$ cat config.mk
export PLATFORM = asap7
export DESIGN_NAME = led_display_scheduler
export DESIGN_NICKNAME = d
export VERILOG_FILES = /design/src/rtl/led_display_scheduler.sv
export SDC_FILE = /design/constraint.sdc
export NUM_CORES = 1
export LEC_CHECK = 0
export ABC_AREA = 0
export BUFFER_PORTS_ARGS = -buffer_cell BUFx4_ASAP7_75t_R
export CORE_ASPECT_RATIO = 1.2
export CORE_MARGIN = 1.5
export CORE_UTILIZATION = 42
export CORNER = WC
export CTS_CLUSTER_SIZE = 24
export DETAILED_ROUTE_END_ITERATION = 10
export GPL_ROUTABILITY_DRIVEN = 0
export GPL_TIMING_DRIVEN = 0
export MAX_ROUTING_LAYER = M5
export PLACE_DENSITY = 0.9
export REMOVE_ABC_BUFFERS = 1
export SKIP_CTS_REPAIR_TIMING = 1
export SYNTH_ARGS = -nofsm -noshare
export SYNTH_HDL_FRONTEND = slang
export SYNTH_SLANG_ARGS = --single-unit
$ cat constraint.sdc
# times in ps, capacitances in fF
create_clock -name CLK -period 380 [get_ports CLK]
set_input_delay 114 -clock CLK [delete_from_list [all_inputs] [get_ports CLK]]
set_output_delay 114 -clock CLK [all_outputs]
set_load 1 [all_outputs]
$ cat src/rtl/led_display_scheduler.sv
// ============================================================================
// led_display_scheduler : steps the LEDs across four sources (manual/auto) or
//                         a CPU hold value. Rev 1.0
// ============================================================================
`default_nettype none

module led_display_scheduler #(
  parameter int DEBOUNCE_CYCLES = 20,
  parameter int DWELL_CYCLES    = 100
) (
  input  logic        CLK,
  input  logic        RST,
  input  logic [31:0] Src0,
  input  logic [31:0] Src1,
  input  logic [31:0] Src2,
  input  logic [31:0] Src3,
  input  logic        Change,
  input  logic        AutoMode,
  input  logic        HoldReq,
  input  logic [31:0] HoldData,
  output logic        HoldAck,
  output logic [1:0]  Sel,
  output logic [31:0] LedShow
);

  localparam int DB_W = $clog2(DEBOUNCE_CYCLES);
  localparam int DW_W = $clog2(DWELL_CYCLES);
  localparam logic [DB_W-1:0] DB_LAST = DB_W'(DEBOUNCE_CYCLES - 1);
  localparam logic [DW_W-1:0] DW_LAST = DW_W'(DWELL_CYCLES - 1);

  localparam logic [1:0] ST_MANUAL = 2'd0;
  localparam logic [1:0] ST_AUTO   = 2'd1;
  localparam logic [1:0] ST_HOLD   = 2'd2;

  logic            sync1_q, sync2_q, stable_q, press_q;
  logic            stable_d, press_d;
  logic [DB_W-1:0] dbcnt_q, dbcnt_d;
  logic [1:0]      state_q, state_d;
  logic [1:0]      sel_q, sel_d;
  logic [DW_W-1:0] dwell_q, dwell_d;
  logic [31:0]     led_q, led_d;
  logic            hold_ack_q, hold_ack_d;

  // Debounce: a level change is accepted only after DEBOUNCE_CYCLES stable cycles.
  always_comb begin
    stable_d = stable_q;
    dbcnt_d  = '0;
    press_d  = 1'b0;
    if (sync2_q != stable_q) begin
      if (dbcnt_q == DB_LAST) begin
        stable_d = sync2_q;
        press_d  = sync2_q;
      end else begin
        dbcnt_d = dbcnt_q + 1'b1;
      end
    end
  end

  always_comb begin
    state_d = state_q;
    sel_d   = sel_q;
    dwell_d = dwell_q;
    case (state_q)
      ST_MANUAL: begin
        if (HoldReq) begin
          state_d = ST_HOLD;
        end else if (AutoMode) begin
          state_d = ST_AUTO;
          dwell_d = '0;
        end else if (press_q) begin
          sel_d = sel_q + 2'd1;
        end
      end
      ST_AUTO: begin
        if (HoldReq) begin
          state_d = ST_HOLD;
        end else if (!AutoMode) begin
          state_d = ST_MANUAL;
          dwell_d = '0;
        end else if (press_q || (dwell_q == DW_LAST)) begin
          sel_d   = sel_q + 2'd1;
          dwell_d = '0;
        end else begin
          dwell_d = dwell_q + 1'b1;
        end
      end
      ST_HOLD: begin
        // Sel and dwell stay frozen; presses seen here are dropped.
        if (!HoldReq) begin
          state_d = AutoMode ? ST_AUTO : ST_MANUAL;
          dwell_d = '0;
        end
      end
      default: begin
        state_d = ST_MANUAL;
        dwell_d = '0;
      end
    endcase
  end

  always_comb begin
    led_d = Src0;
    if (state_q == ST_HOLD) begin
      led_d = HoldData;
    end else begin
      case (sel_q)
        2'd0:    led_d = Src0;
        2'd1:    led_d = Src1;
        2'd2:    led_d = Src2;
        default: led_d = Src3;
      endcase
    end
    hold_ack_d = (state_d == ST_HOLD);
  end

  always_ff @(posedge CLK) begin
    if (!RST) begin
      sync1_q    <= 1'b0;
      sync2_q    <= 1'b0;
      stable_q   <= 1'b0;
      press_q    <= 1'b0;
      dbcnt_q    <= '0;
      state_q    <= ST_MANUAL;
      sel_q      <= 2'd0;
      dwell_q    <= '0;
      led_q      <= 32'd0;
      hold_ack_q <= 1'b0;
    end else begin
      sync1_q    <= Change;
      sync2_q    <= sync1_q;
      stable_q   <= stable_d;
      press_q    <= press_d;
      dbcnt_q    <= dbcnt_d;
      state_q    <= state_d;
      sel_q      <= sel_d;
      dwell_q    <= dwell_d;
      led_q      <= led_d;
      hold_ack_q <= hold_ack_d;
    end
  end

  assign HoldAck = hold_ack_q;
  assign Sel     = sel_q;
  assign LedShow = led_q;

endmodule

`default_nettype wire

After elaboration in Yosys (flattened, before gate mapping)

Index checks and enable logic that the tools add are counted.

Register bits after elaboration: 53
Input port bits: 165
Word-level logic and storage cells: 63

Equal/unequal tests: 16
Bitwise logic cells: 2
Reductions and logical operators: 9
$add $sub $neg: 3
Mux-type cells: 23

Operators by type and width:

| kind                  | number |
|---|---|
| $pmux W32 S3          | 1 |
| $mux W7               | 6 |
| $mux W32              | 1 |
| $mux W2               | 11 |
| $pmux W7 S3           | 1 |
| $ne A2 B2 Y1 const B  | 8 |
| $add A7 B1 Y7 const B | 1 |
| $eq A7 B7 Y1 const B  | 1 |
| $reduce_and A7 Y1     | 1 |
| $eq A2 B2 Y1 const B  | 3 |
| $pmux W2 S3           | 1 |
| $add A5 B1 Y5 const B | 1 |
| $eq A5 B5 Y1 const B  | 1 |
| $eq A2 B1 Y1 const B  | 2 |
| $logic_not A2 Y1      | 2 |
| $pmux W2 S2           | 1 |
| $reduce_and A4 Y1     | 1 |
| $reduce_and A3 Y1     | 1 |
| $reduce_or A3 Y1      | 1 |
| $add A2 B1 Y2 const B | 1 |
| $not A1 Y1            | 2 |
| $reduce_and A2 Y1     | 1 |
| $reduce_bool A2 Y1    | 1 |
| $logic_or A1 B1 Y1    | 1 |
| 2 further kinds       | 2 |

Depth between registers and ports, before layout

Gate-level depths: netlist (run 1).

Word-level depth: 6
Mapped depth: 7

Worst setup path before layout (run 1)

No wires, ideal clock.

Kind: register to register
From: reg dwell_q[0]
To: reg dwell_q[3]
Slack: -19.9 ps
Period minus slack after synthesis: 399.9 ps
Path buffers: 1
Setup time: 7.9 ps
Cell stages (with the launch flop): 7
Arrival time: 392.0 ps
Path through: DFFHQNx1 OR4x1 OR4x1 AND3x1 OA21x2 OA211x2 BUFx6f

Cells in the longest elaborated chain, start to end: 6
Elaborated cells between the ends (all ways): 7
Those cells by class: 1 x add/sub; 1 x eq/ne; 4 x mux; 1 x reduce/logical

RTL lines:

| what                                                  | line | RTL |
|---|---|---|
| from (decl)                                           | 40   | `logic [DW_W-1:0] dwell_q, dwell_d;` |
| from (signal assigned)                                | 136  | `dwell_q <= dwell_d;` |
| branches (longest 2 deep; another with $add A7 B1 Y7) | -    |  |
| $mux W7 (*)                                           | 80   | `end else if (press_q \|\| (dwell_q == DW_LAST)) begin` |
| $mux W7 (*)                                           | 77   | `end else if (!AutoMode) begin` |
| $mux W7 (*)                                           | 75   | `if (HoldReq) begin` |
| $pmux W7 S3 (*)                                       | 63   | `case (state_q)` |

Every way passes the cells marked *. The select of a mux whose other input is x is not followed.
A chain may end at the register's enable or synchronous reset.

Worst setup path after layout (run 1)

From: reg sel_q[1] (netlist: Sel[1])
To: reg led_q[5] (netlist: LedShow[5])

Cells in the longest elaborated chain, start to end: 3
Elaborated cells between the ends (all ways): 5
Those cells by class: 2 x eq/ne; 2 x mux; 1 x reduce/logical

RTL lines:

| what                                       | line | RTL |
|---|---|---|
| from (decl)                                | 39   | `logic [1:0] sel_q, sel_d;` |
| from (signal assigned)                     | 135  | `sel_q <= sel_d;` |
| $eq A2 B2 Y1, or another cell as far along | 106  | `case (sel_q)` |
| $pmux W32 S3 (*)                           | 106  |  |
| $mux W32 (*)                               | 103  | `if (state_q == ST_HOLD) begin` |
| to (signal assigned)                       | 137  | `led_q <= led_d;` |
| to (decl)                                  | 41   | `logic [31:0] led_q, led_d;` |

Every way passes the cells marked *; elsewhere a longest branch is shown, timed or not.

==> results of run 1 <==
## cell families (layout without fill, tap and decap cells)
logic type      after synthesis  count (layout)  share of synthesized area, %
buf+inv                     107             288                         14.54
flops                        52              52                         32.65
compound gates              111             111                         29.42
simple gates                112             112                         21.32
xor+xnor                      6               6                         2.072
## flip-flops by register name (all words and copies together) (netlist names)
| register | cells |
|---|---|
| LedShow | 32 |
| dwell_q | 7 |
| press_q | 1 |
| state_q | 2 |
| Sel | 2 |
| stable_q | 1 |
| dbcnt_q | 5 |
| sync2_q | 1 |
| sync1_q | 1 |
## worst max-delay path, delay by kind of cell (launching register included)
family | cells | cell delay (ps)
AND/OR/NAND/NOR | 2 | 91
flip-flops | 1 | 128
AO/OA/AOI/OAI | 2 | 108
buffers and inverters | 1 | 57
## cells in the final DEF, fill, tap and decap left out, types with 14 or more instances in the layout
cell type  instances
DFFHQNx1          48
AND2x2            30
OR2x2             15
OA211x2           48
BUFx2             30
OR3x1             35
AO21x1            19
AO222x2           18
INVx1             41
AO22x1            14
BUFx4            201
## metal layers
metal | track usage (%) | up-vias | routed length, um
M4 | 4.684 | 147 | 178
M6 | - | 0 | 0
M1 | - | 1705 | -
M7 | - | - | 0
M2 | 14.91 | 2059 | 431
M5 | 6.507 | 0 | 170
M3 | 16.60 | 411 | 649
## stage by stage
stage                     cell area [um^2]  hold slack, ps  utilization (%)
after CTS                            66.22           65.93            61.10
after global placement               64.44           92.30            59.46
after floorplan                      41.68           90.03                -
after detailed placement             64.72           92.80            59.71
final                                69.36           66.14            63.99
after global routing                 69.36           63.75            63.99
## power groups by stage
stage | registers, mW | logic, mW | clock network, mW
final | 0.136 | 0.0864 | 0.105
after global routing | 0.137 | 0.0898 | 0.108
after CTS | 0.137 | 0.0832 | 0.105
after detailed placement | 0.142 | 0.0831 | 0
after global placement | 0.142 | 0.0821 | 0
after floorplan | 0.142 | 0.0319 | 0
## worst paths after layout
path,slack [ps],endpoint
setup / recovery,-11,LedShow[5]
hold / removal,66,state_q[0]
setup reg to reg,-11,LedShow[5]
hold reg to reg,91,sync2_q
## area by class of cell
| type | count | area, um^2 |
|---|---|---|
| sequential | 52 | 15.22 |
| timing repair inverter | 2 | 0.1458 |
| inverter | 45 | 2.158 |
| tap | 84 | 2.449 |
| multi-input combinational | 229 | 24.70 |
| fill | 542 | 39.03 |
| timing repair buffer | 233 | 23.18 |
| clock buffer | 8 | 1.502 |
==> impl_metrics.env, run 1 <==
export IMPL_status="finished, violations left"
export IMPL_failed_checks="negative setup slack"
export IMPL_cap_violations=0
export IMPL_yosysUniqueCellTypes=25
export IMPL_yosysMostFrequentCell="BUFx2"
export IMPL_worstPathCellList="BUFx6f, OR2x2, OA211x2, OR3x1, OA211x2"
export IMPL_cts_tree="built"
export IMPL_vias=4322
export IMPL_worst_slew_pin_slew_ps=182.9
export IMPL_p_per_area_nw_per_um2=4718
export IMPL_slew_headroom_pct=42.83
export IMPL_total_leakage_power_nw=961.0
export IMPL_grt_max_degree=43
export IMPL_p_sw_share_pct=20.60
export IMPL_wl_um=1430
export IMPL_drtIter0Drc=131
export IMPL_total_power_mw=0.3273
export IMPL_dr_pass1_iters=4
export IMPL_synthFlopType="DFFHQNx1"
export IMPL_rr_worst_depth=5
export IMPL_yosysWarnings=1
export IMPL_fmax_mhz=2557
export IMPL_cp_slowest_stage_delay_ps=128
export IMPL_htreeDepth=2
export IMPL_fin_skew_ps=5.855
export IMPL_rows=42
export IMPL_clk_latency_ps=85
export IMPL_synth_top_area_share_pct=32.65
export IMPL_syn_avg_cell_area_um2=0.1197
export IMPL_instances_no_fill=653
export IMPL_crit_required_ps=461
export IMPL_yosys_top_cells_area="DFFHQNx1, OA211x2, BUFx2, AO222x2, OR3x1"
export IMPL_clock_path_buffers=2
export IMPL_die_w_um=12.60
export IMPL_clk_pin_slew_ps=43
export IMPL_grtUsageTotal_pct=11.23
export IMPL_drtAntennaViolNets=0
export IMPL_cp_end_kind="register"
export IMPL_fin_crit_sh_pct=102.9
export IMPL_dp_cells=610
export IMPL_grt_pass1_vias=4216
export IMPL_hold_path_depth=2
export IMPL_setup_ws_ps=-11.06
export IMPL_finalSetupTns_ps=-113.8
export IMPL_critical_path_startpoint="Sel[1]"
export IMPL_portBuffers=199
export IMPL_gr_total_overflow=0
export IMPL_start_kind="register"
export IMPL_cts_made_buffers=5
export IMPL_dieArea_um2=182.9
export IMPL_drive_above_1_share_pct=66.61
export IMPL_coreArea_um2=108.4
export IMPL_r2r_start="Sel[1]"
export IMPL_cts_sinks=52
export IMPL_cp_common_cell="OA211x2"
export IMPL_finalSetupViolations=32
export IMPL_p_comb_share_pct=26.4
export IMPL_place_ws_ps=-179.4
export IMPL_grt_pass1_wl_um=2040
export IMPL_critPathSlowestCell="DFFHQNx2"
export IMPL_syn_cell_area_um2=46.44
export IMPL_synth_commonest_cells="BUFx2, DFFHQNx1, OA211x2"
export IMPL_via_per_inst=6.619
export IMPL_synth_seq_cells=52
export IMPL_min_path_type="primary input to register"
export IMPL_dp_hpwl_um=1109
export IMPL_ir_worst_vdd_mv=2.472
export IMPL_critPathKind="register to register"
export IMPL_p_seq_share_pct=41.6
export IMPL_initial_core_util_pct=42.84
export IMPL_yosysTopAreaCell="DFFHQNx1"
export IMPL_p_clk_share_pct=32.0
export IMPL_arrival_ps=472
export IMPL_intPower_mw=0.2589
export IMPL_fin_crit_ps=391.1
export IMPL_worst_hold_startpoint="AutoMode"
export IMPL_cts_root_buffer="BUFx4"
export IMPL_switchingPower_mw=0.06741
export IMPL_wl_per_cell_um=2.190
export IMPL_finalHoldViolCount=0
export IMPL_slew_viol_final=0
export IMPL_remaining_drc_errors=0
export IMPL_syn_instance_count=388
export IMPL_path_max_fanout=29
export IMPL_die_h_um=14.52
export IMPL_ioPinCount=200
export IMPL_fin_nets=733
export IMPL_diodes=0
export IMPL_area_growth_pct=49.36
export IMPL_synth_seq_area_share_pct=32.65
export IMPL_ys_async_sr_fraction_pct=0
export IMPL_rsz0062_at_grt="true"
Note: power is estimated with default switching activity, not from simulation.
==> run 2, diff against run 1 <==
--- a/config.mk
+++ b/config.mk
@@ -7,16 +7,18 @@
 export LEC_CHECK = 0
 export ABC_AREA = 0
 export BUFFER_PORTS_ARGS = -buffer_cell BUFx4_ASAP7_75t_R
+export CELL_PAD_IN_SITES_DETAIL_PLACEMENT = 1
+export CELL_PAD_IN_SITES_GLOBAL_PLACEMENT = 1
 export CORE_ASPECT_RATIO = 1.2
 export CORE_MARGIN = 1.5
-export CORE_UTILIZATION = 42
+export CORE_UTILIZATION = 31
 export CORNER = WC
 export CTS_CLUSTER_SIZE = 24
 export DETAILED_ROUTE_END_ITERATION = 10
 export GPL_ROUTABILITY_DRIVEN = 0
 export GPL_TIMING_DRIVEN = 0
 export MAX_ROUTING_LAYER = M5
-export PLACE_DENSITY = 0.9
+export PLACE_DENSITY_LB_ADDON = 0.1
 export REMOVE_ABC_BUFFERS = 1
 export SKIP_CTS_REPAIR_TIMING = 1
 export SYNTH_ARGS = -nofsm -noshare
==> run 2 against run 1 <==
  * The run still ends with negative setup slack unresolved
  * Setup slack worse by 2.4 ps
  * Sequential power is essentially flat
  * Core utilization shrank 17 points
  * First-iteration DRC count fell by 48%
  * Cell count rose by 1.8%
  * Critical endpoint is now Sel[1]
==> impl_metrics.env, run 2 (same netlist as run 1, synthesis figures left out) <==
export IMPL_gr_total_overflow=0
export IMPL_slew_viol_final=0
export IMPL_htreeDepth=2
export IMPL_fin_crit_ps=393.5
export IMPL_rrSetupSlack_ps=-13
export IMPL_stdcell_area_um2=69.53
export IMPL_placement_cell_area_um2=65.10
export IMPL_slew_headroom_pct=41.55
export IMPL_holdWs_ps=64.66
export IMPL_die_h_um=16.41
export IMPL_r2r_start="dwell_q[0]"
export IMPL_clock_path_buffers=2
export IMPL_mostFrequentLayoutCell="BUFx4"
export IMPL_fin_skew_ps=6.991
export IMPL_ir_worst_vdd_mv=2.347
export IMPL_grt_pass1_vias=4312
export IMPL_min_path_type="primary input to register"
export IMPL_clk_pin_slew_ps=47
export IMPL_arrival_ps=463
export IMPL_total_power_mw=0.2857
export IMPL_instances_no_fill=665
export IMPL_path_max_fanout=4
export IMPL_vias=4272
export IMPL_total_leakage_power_nw=966.3
export IMPL_rr_worst_depth=5
export IMPL_drtAntennaViolNets=0
export IMPL_wl_per_cell_um=2.417
export IMPL_drtIter0Drc=68
export IMPL_ioPinCount=200
export IMPL_portBuffers=199
export IMPL_cp_slowest_stage_delay_ps=104
export IMPL_cts_tree="built"
export IMPL_critPathSlowestCell="DFFHQNx1"
export IMPL_grt_pass1_wl_um=2226
export IMPL_coreArea_um2=147.2
export IMPL_cts_made_buffers=5
export IMPL_die_w_um=14.17
export IMPL_dr_pass1_iters=4
export IMPL_area_growth_pct=49.73
export IMPL_grt_max_degree=43
export IMPL_r2r_end="Sel[1]"
export IMPL_cap_violations=0
export IMPL_worst_slew_pin_slew_ps=187.0
export IMPL_final_cell_mix="BUFx4, DFFHQNx1, OA211x2"
export IMPL_clk_latency_ps=87
export IMPL_grtUsageTotal_pct=10.25
export IMPL_critical_path_startpoint="dwell_q[0]"
export IMPL_crit_required_ps=449
export IMPL_finalSetupViolations=29
export IMPL_crit_end="Sel[1]"
export IMPL_p_per_area_nw_per_um2=4109
export IMPL_dp_cells=624
export IMPL_start_kind="register"
export IMPL_fin_crit_sh_pct=103.5
export IMPL_rows=49
export IMPL_dieArea_um2=232.5
export IMPL_cts_sinks=52
export IMPL_fmax_mhz=2541
export IMPL_setup_ws_ps=-13.48
export IMPL_initial_core_util_pct=31.55
export IMPL_post_route_util_pct=47.25
export IMPL_finalHoldViolCount=0
export IMPL_hold_path_depth=2
export IMPL_via_per_inst=6.424
export IMPL_critPathKind="register to register"
export IMPL_cp_end_kind="register"
export IMPL_cts_root_buffer="BUFx4"
export IMPL_rsz0062_at_grt="true"
export IMPL_drive_above_1_share_pct=66.84
export IMPL_dp_hpwl_um=1211
export IMPL_remaining_drc_errors=0
export IMPL_largest_reg_flops=32
export IMPL_status="finished, violations left"
export IMPL_worstPathCellList="OR4x1, OR4x1, AO221x2, XNOR2x2, AND2x2"
export IMPL_failed_checks="negative setup slack"
export IMPL_fin_nets=731
export IMPL_cp_common_cell="OR4x1"
export IMPL_wl_um=1607
export IMPL_nFillCells=1048
export IMPL_diodes=0
==> run 2: cell count changes in the layout (fill, tap and decap cells not counted), sizes merged <==
cell,previous run,this run
BUF,241,235
AND2,32,33
INV,47,50
==> run 2: final cells by class <==
class                   instances  area, um^2  share of cell area [%]
multi-input cells             230       24.96                   35.90
inverters                      45       2.172                   3.124
clock buffers                   5      0.5103                  0.7339
well taps                      98       2.858                   4.110
clock inverters                 3      0.2187                  0.3145
repair inverters                2      0.1458                  0.2097
repair buffers                230       23.44                   33.72
flip-flops and latches         52       15.22                   21.89
==> run 2: worst min-delay path by stage <==
stage | from | endpoint | slack (ps)
6_report | Change | sync1_q | 65
5_1_grt | Change | sync1_q | 58
4_1_cts | Change | sync1_q | 61
3_5_place_dp | sync1_q | sync2_q | 93
3_3_place_gp | sync1_q | sync2_q | 91
2_1_floorplan | sync1_q | sync2_q | 90
==> run 2: through the flow <==
stage / worst slack (ps) / setup TNS, ps
3_5_place_dp: -189.8 / -5649
2_1_floorplan: -150.0 / -4696
5_1_grt: -22.07 / -356.9
4_1_cts: -237.6 / -6091
3_3_place_gp: -300.4 / -10079
6_report: -13.48 / -164.9
==> run 2: layer usage <==
layer | routed length, um | part of all wire [%] | track usage (%)
M7 | 0 | 0 | -
M6 | 0 | 0 | -
M5 | 256 | 16 | 7.649
M4 | 149 | 9.3 | 4.098
M3 | 716 | 45 | 14.54
M2 | 484 | 30 | 12.99
==> run 2: where the power goes <==
group | internal (mW) | leakage (nW) | switching, mW
combinational | 0.0616 | 809 | 0.0236
sequential | 0.134 | 146 | 0.00250
clock | 0.0215 | 11.4 | 0.0421
total | 0.217 | 966 | 0.0682
==> run 2: critical path, delay by kind of cell, from the launching register on <==
kind	cells	cell delay, ps
xor+xnor	1	47
flops	1	104
compound gates	1	64
simple gates	3	160
==> run 3, diff against run 2 <==
--- a/config.mk
+++ b/config.mk
@@ -11,7 +11,7 @@
 export CELL_PAD_IN_SITES_GLOBAL_PLACEMENT = 1
 export CORE_ASPECT_RATIO = 1.2
 export CORE_MARGIN = 1.5
-export CORE_UTILIZATION = 31
+export CORE_UTILIZATION = 36
 export CORNER = WC
 export CTS_CLUSTER_SIZE = 24
 export DETAILED_ROUTE_END_ITERATION = 10
==> constraint.sdc (replaced) <==
# times in ps, capacitances in fF
create_clock -name CLK -period 480 [get_ports CLK]
set_input_delay 144 -clock CLK [delete_from_list [all_inputs] [get_ports CLK]]
set_output_delay 144 -clock CLK [all_outputs]
set_load 1 [all_outputs]
==> run 3 against run 2 <==
  * The run now ends clean
  * Final area down 4.1%
  * Combinational power is 23% lower
  * Non-clock buffer count shrank 23
  * Core utilization grew 6.0 points
==> impl_metrics.env, run 3 (same netlist as run 1, synthesis figures left out) <==
export IMPL_largest_reg_flops=32
export IMPL_grt_pass1_vias=4367
export IMPL_path_buf_inv=2
export IMPL_clock_path_buffers=2
export IMPL_drtIter0Drc=56
export IMPL_die_h_um=15.44
export IMPL_critPathSlowestCell="DFFHQNx2"
export IMPL_cts_made_buffers=5
export IMPL_p_seq_share_pct=48.3
export IMPL_gr_total_overflow=0
export IMPL_switchingPower_mw=0.05200
export IMPL_cp_end_kind="output port"
export IMPL_min_path_type="register to register"
export IMPL_p_per_area_nw_per_um2=3361
export IMPL_finalSetupViolations=0
export IMPL_grt_pass1_wl_um=2185
export IMPL_post_route_util_pct=53.21
export IMPL_ioPinCount=200
export IMPL_start_kind="register"
export IMPL_portBuffers=199
export IMPL_place_ws_ps=-75.71
export IMPL_area_growth_pct=43.58
export IMPL_final_cell_mix="BUFx4, DFFHQNx1, OA211x2"
export IMPL_crit_required_ps=336
export IMPL_via_per_inst=6.521
export IMPL_fmax_mhz=2127
export IMPL_status="complete, no violations"
export IMPL_critPathKind="register to output port"
export IMPL_slew_headroom_pct=43.01
export IMPL_drive_above_1_share_pct=64.51
export IMPL_dieArea_um2=206.4
export IMPL_fin_nets=705
export IMPL_arrival_ps=326
export IMPL_fin_skew_ps=6.264
export IMPL_finalHoldViolCount=0
export IMPL_fin_crit_ps=470.1
export IMPL_total_leakage_power_nw=884.9
export IMPL_initial_core_util_pct=37.06
export IMPL_cts_root_buffer="BUFx4"
export IMPL_cp_slowest_stage_delay_ps=123
export IMPL_fin_crit_sh_pct=97.93
export IMPL_remaining_drc_errors=0
export IMPL_p_clk_share_pct=22.2
export IMPL_grtUsageTotal_pct=10.95
export IMPL_cts_tree="built"
export IMPL_diodes=0
export IMPL_nFillCells=915
export IMPL_htreeDepth=2
export IMPL_coreArea_um2=125.3
export IMPL_p_sw_share_pct=23.21
export IMPL_dr_pass1_iters=4
export IMPL_die_w_um=13.37
export IMPL_worst_slew_pin_slew_ps=182.4
export IMPL_rsz0062_at_grt="false"
export IMPL_wl_per_cell_um=2.342
export IMPL_path_max_fanout=20
export IMPL_cp_top_family="flip-flops"
export IMPL_ir_worst_vdd_mv=1.890
export IMPL_intPower_mw=0.1712
export IMPL_cts_sinks=52
export IMPL_worstPathCellList="INVx3, BUFx4"
export IMPL_grt_max_degree=43
export IMPL_dp_hpwl_um=1195
export IMPL_slew_viol_final=0
export IMPL_cap_violations=0
export IMPL_wl_um=1478
export IMPL_setup_ws_ps=9.937
export IMPL_clk_latency_ps=85
export IMPL_finalSetupTns_ps=0
export IMPL_rows=45
export IMPL_drtAntennaViolNets=0
export IMPL_mostFrequentLayoutCell="BUFx4"
export IMPL_p_comb_share_pct=29.6
export IMPL_vias=4115
export IMPL_clk_pin_slew_ps=45
==> run 3: power by group through the flow <==
stage	Sequential, mW	Combinational (mW)	Clock [mW]
after floorplan	0.112	0.0253	0
after global placement	0.113	0.0654	0
after detailed placement	0.113	0.0661	0
after CTS	0.109	0.0662	0.0510
after global routing	0.108	0.0693	0.0538
final	0.108	0.0663	0.0496
==> run 3: worst reg2reg max path, stage by stage (launching register included) <==
cell      delay, ps
DFFHQNx1        119
INVx2            83
AND3x1           67
AND3x1           45
OA21x2           46
OA211x2          44
==> run 3: cell type report <==
cell class	instances	area, um^2	share of cell area (%)
clock inverters	2	0.1458	0.2187
flip-flops and latches	52	15.21	22.81
multi-input cells	229	24.52	36.78
well taps	90	2.624	3.936
inverters	45	2.362	3.543
repair buffers	207	21.23	31.84
clock buffers	6	0.5832	0.8747
==> run 3: path summary, 6_finish.rpt <==
check | start | endpoint | slack (ps) | depth (start not counted)
hold / removal | sync1_q | sync2_q | 91 | 2
setup reg to reg | state_q[0] | dwell_q[3] | 61 | 5
hold reg to reg | sync1_q | sync2_q | 91 | 2
setup / recovery | Sel[0] | Sel[0] | 10 | 2
==> run 3: routing by layer <==
layer | global-route usage, % | wire (um) | part of all wire [%]
M7 | - | 0 | 0
M6 | - | 0 | 0
M5 | 8.263 | 237 | 16
M4 | 4.707 | 155 | 10
M3 | 15.54 | 652 | 44
M2 | 13.45 | 433 | 29
==> run 3: through the flow <==
step	power [mW]	hold slack, ps	instance area (um^2)	std cells
3_5_place_dp	0.1788	91.13	64.90	616
5_1_grt	0.2315	87.50	66.67	631
4_1_cts	0.2257	91.59	65.62	624
2_1_floorplan	0.1375	90.03	41.68	326
6_report	0.2241	90.97	66.67	631
3_3_place_gp	0.1779	91.99	64.62	615
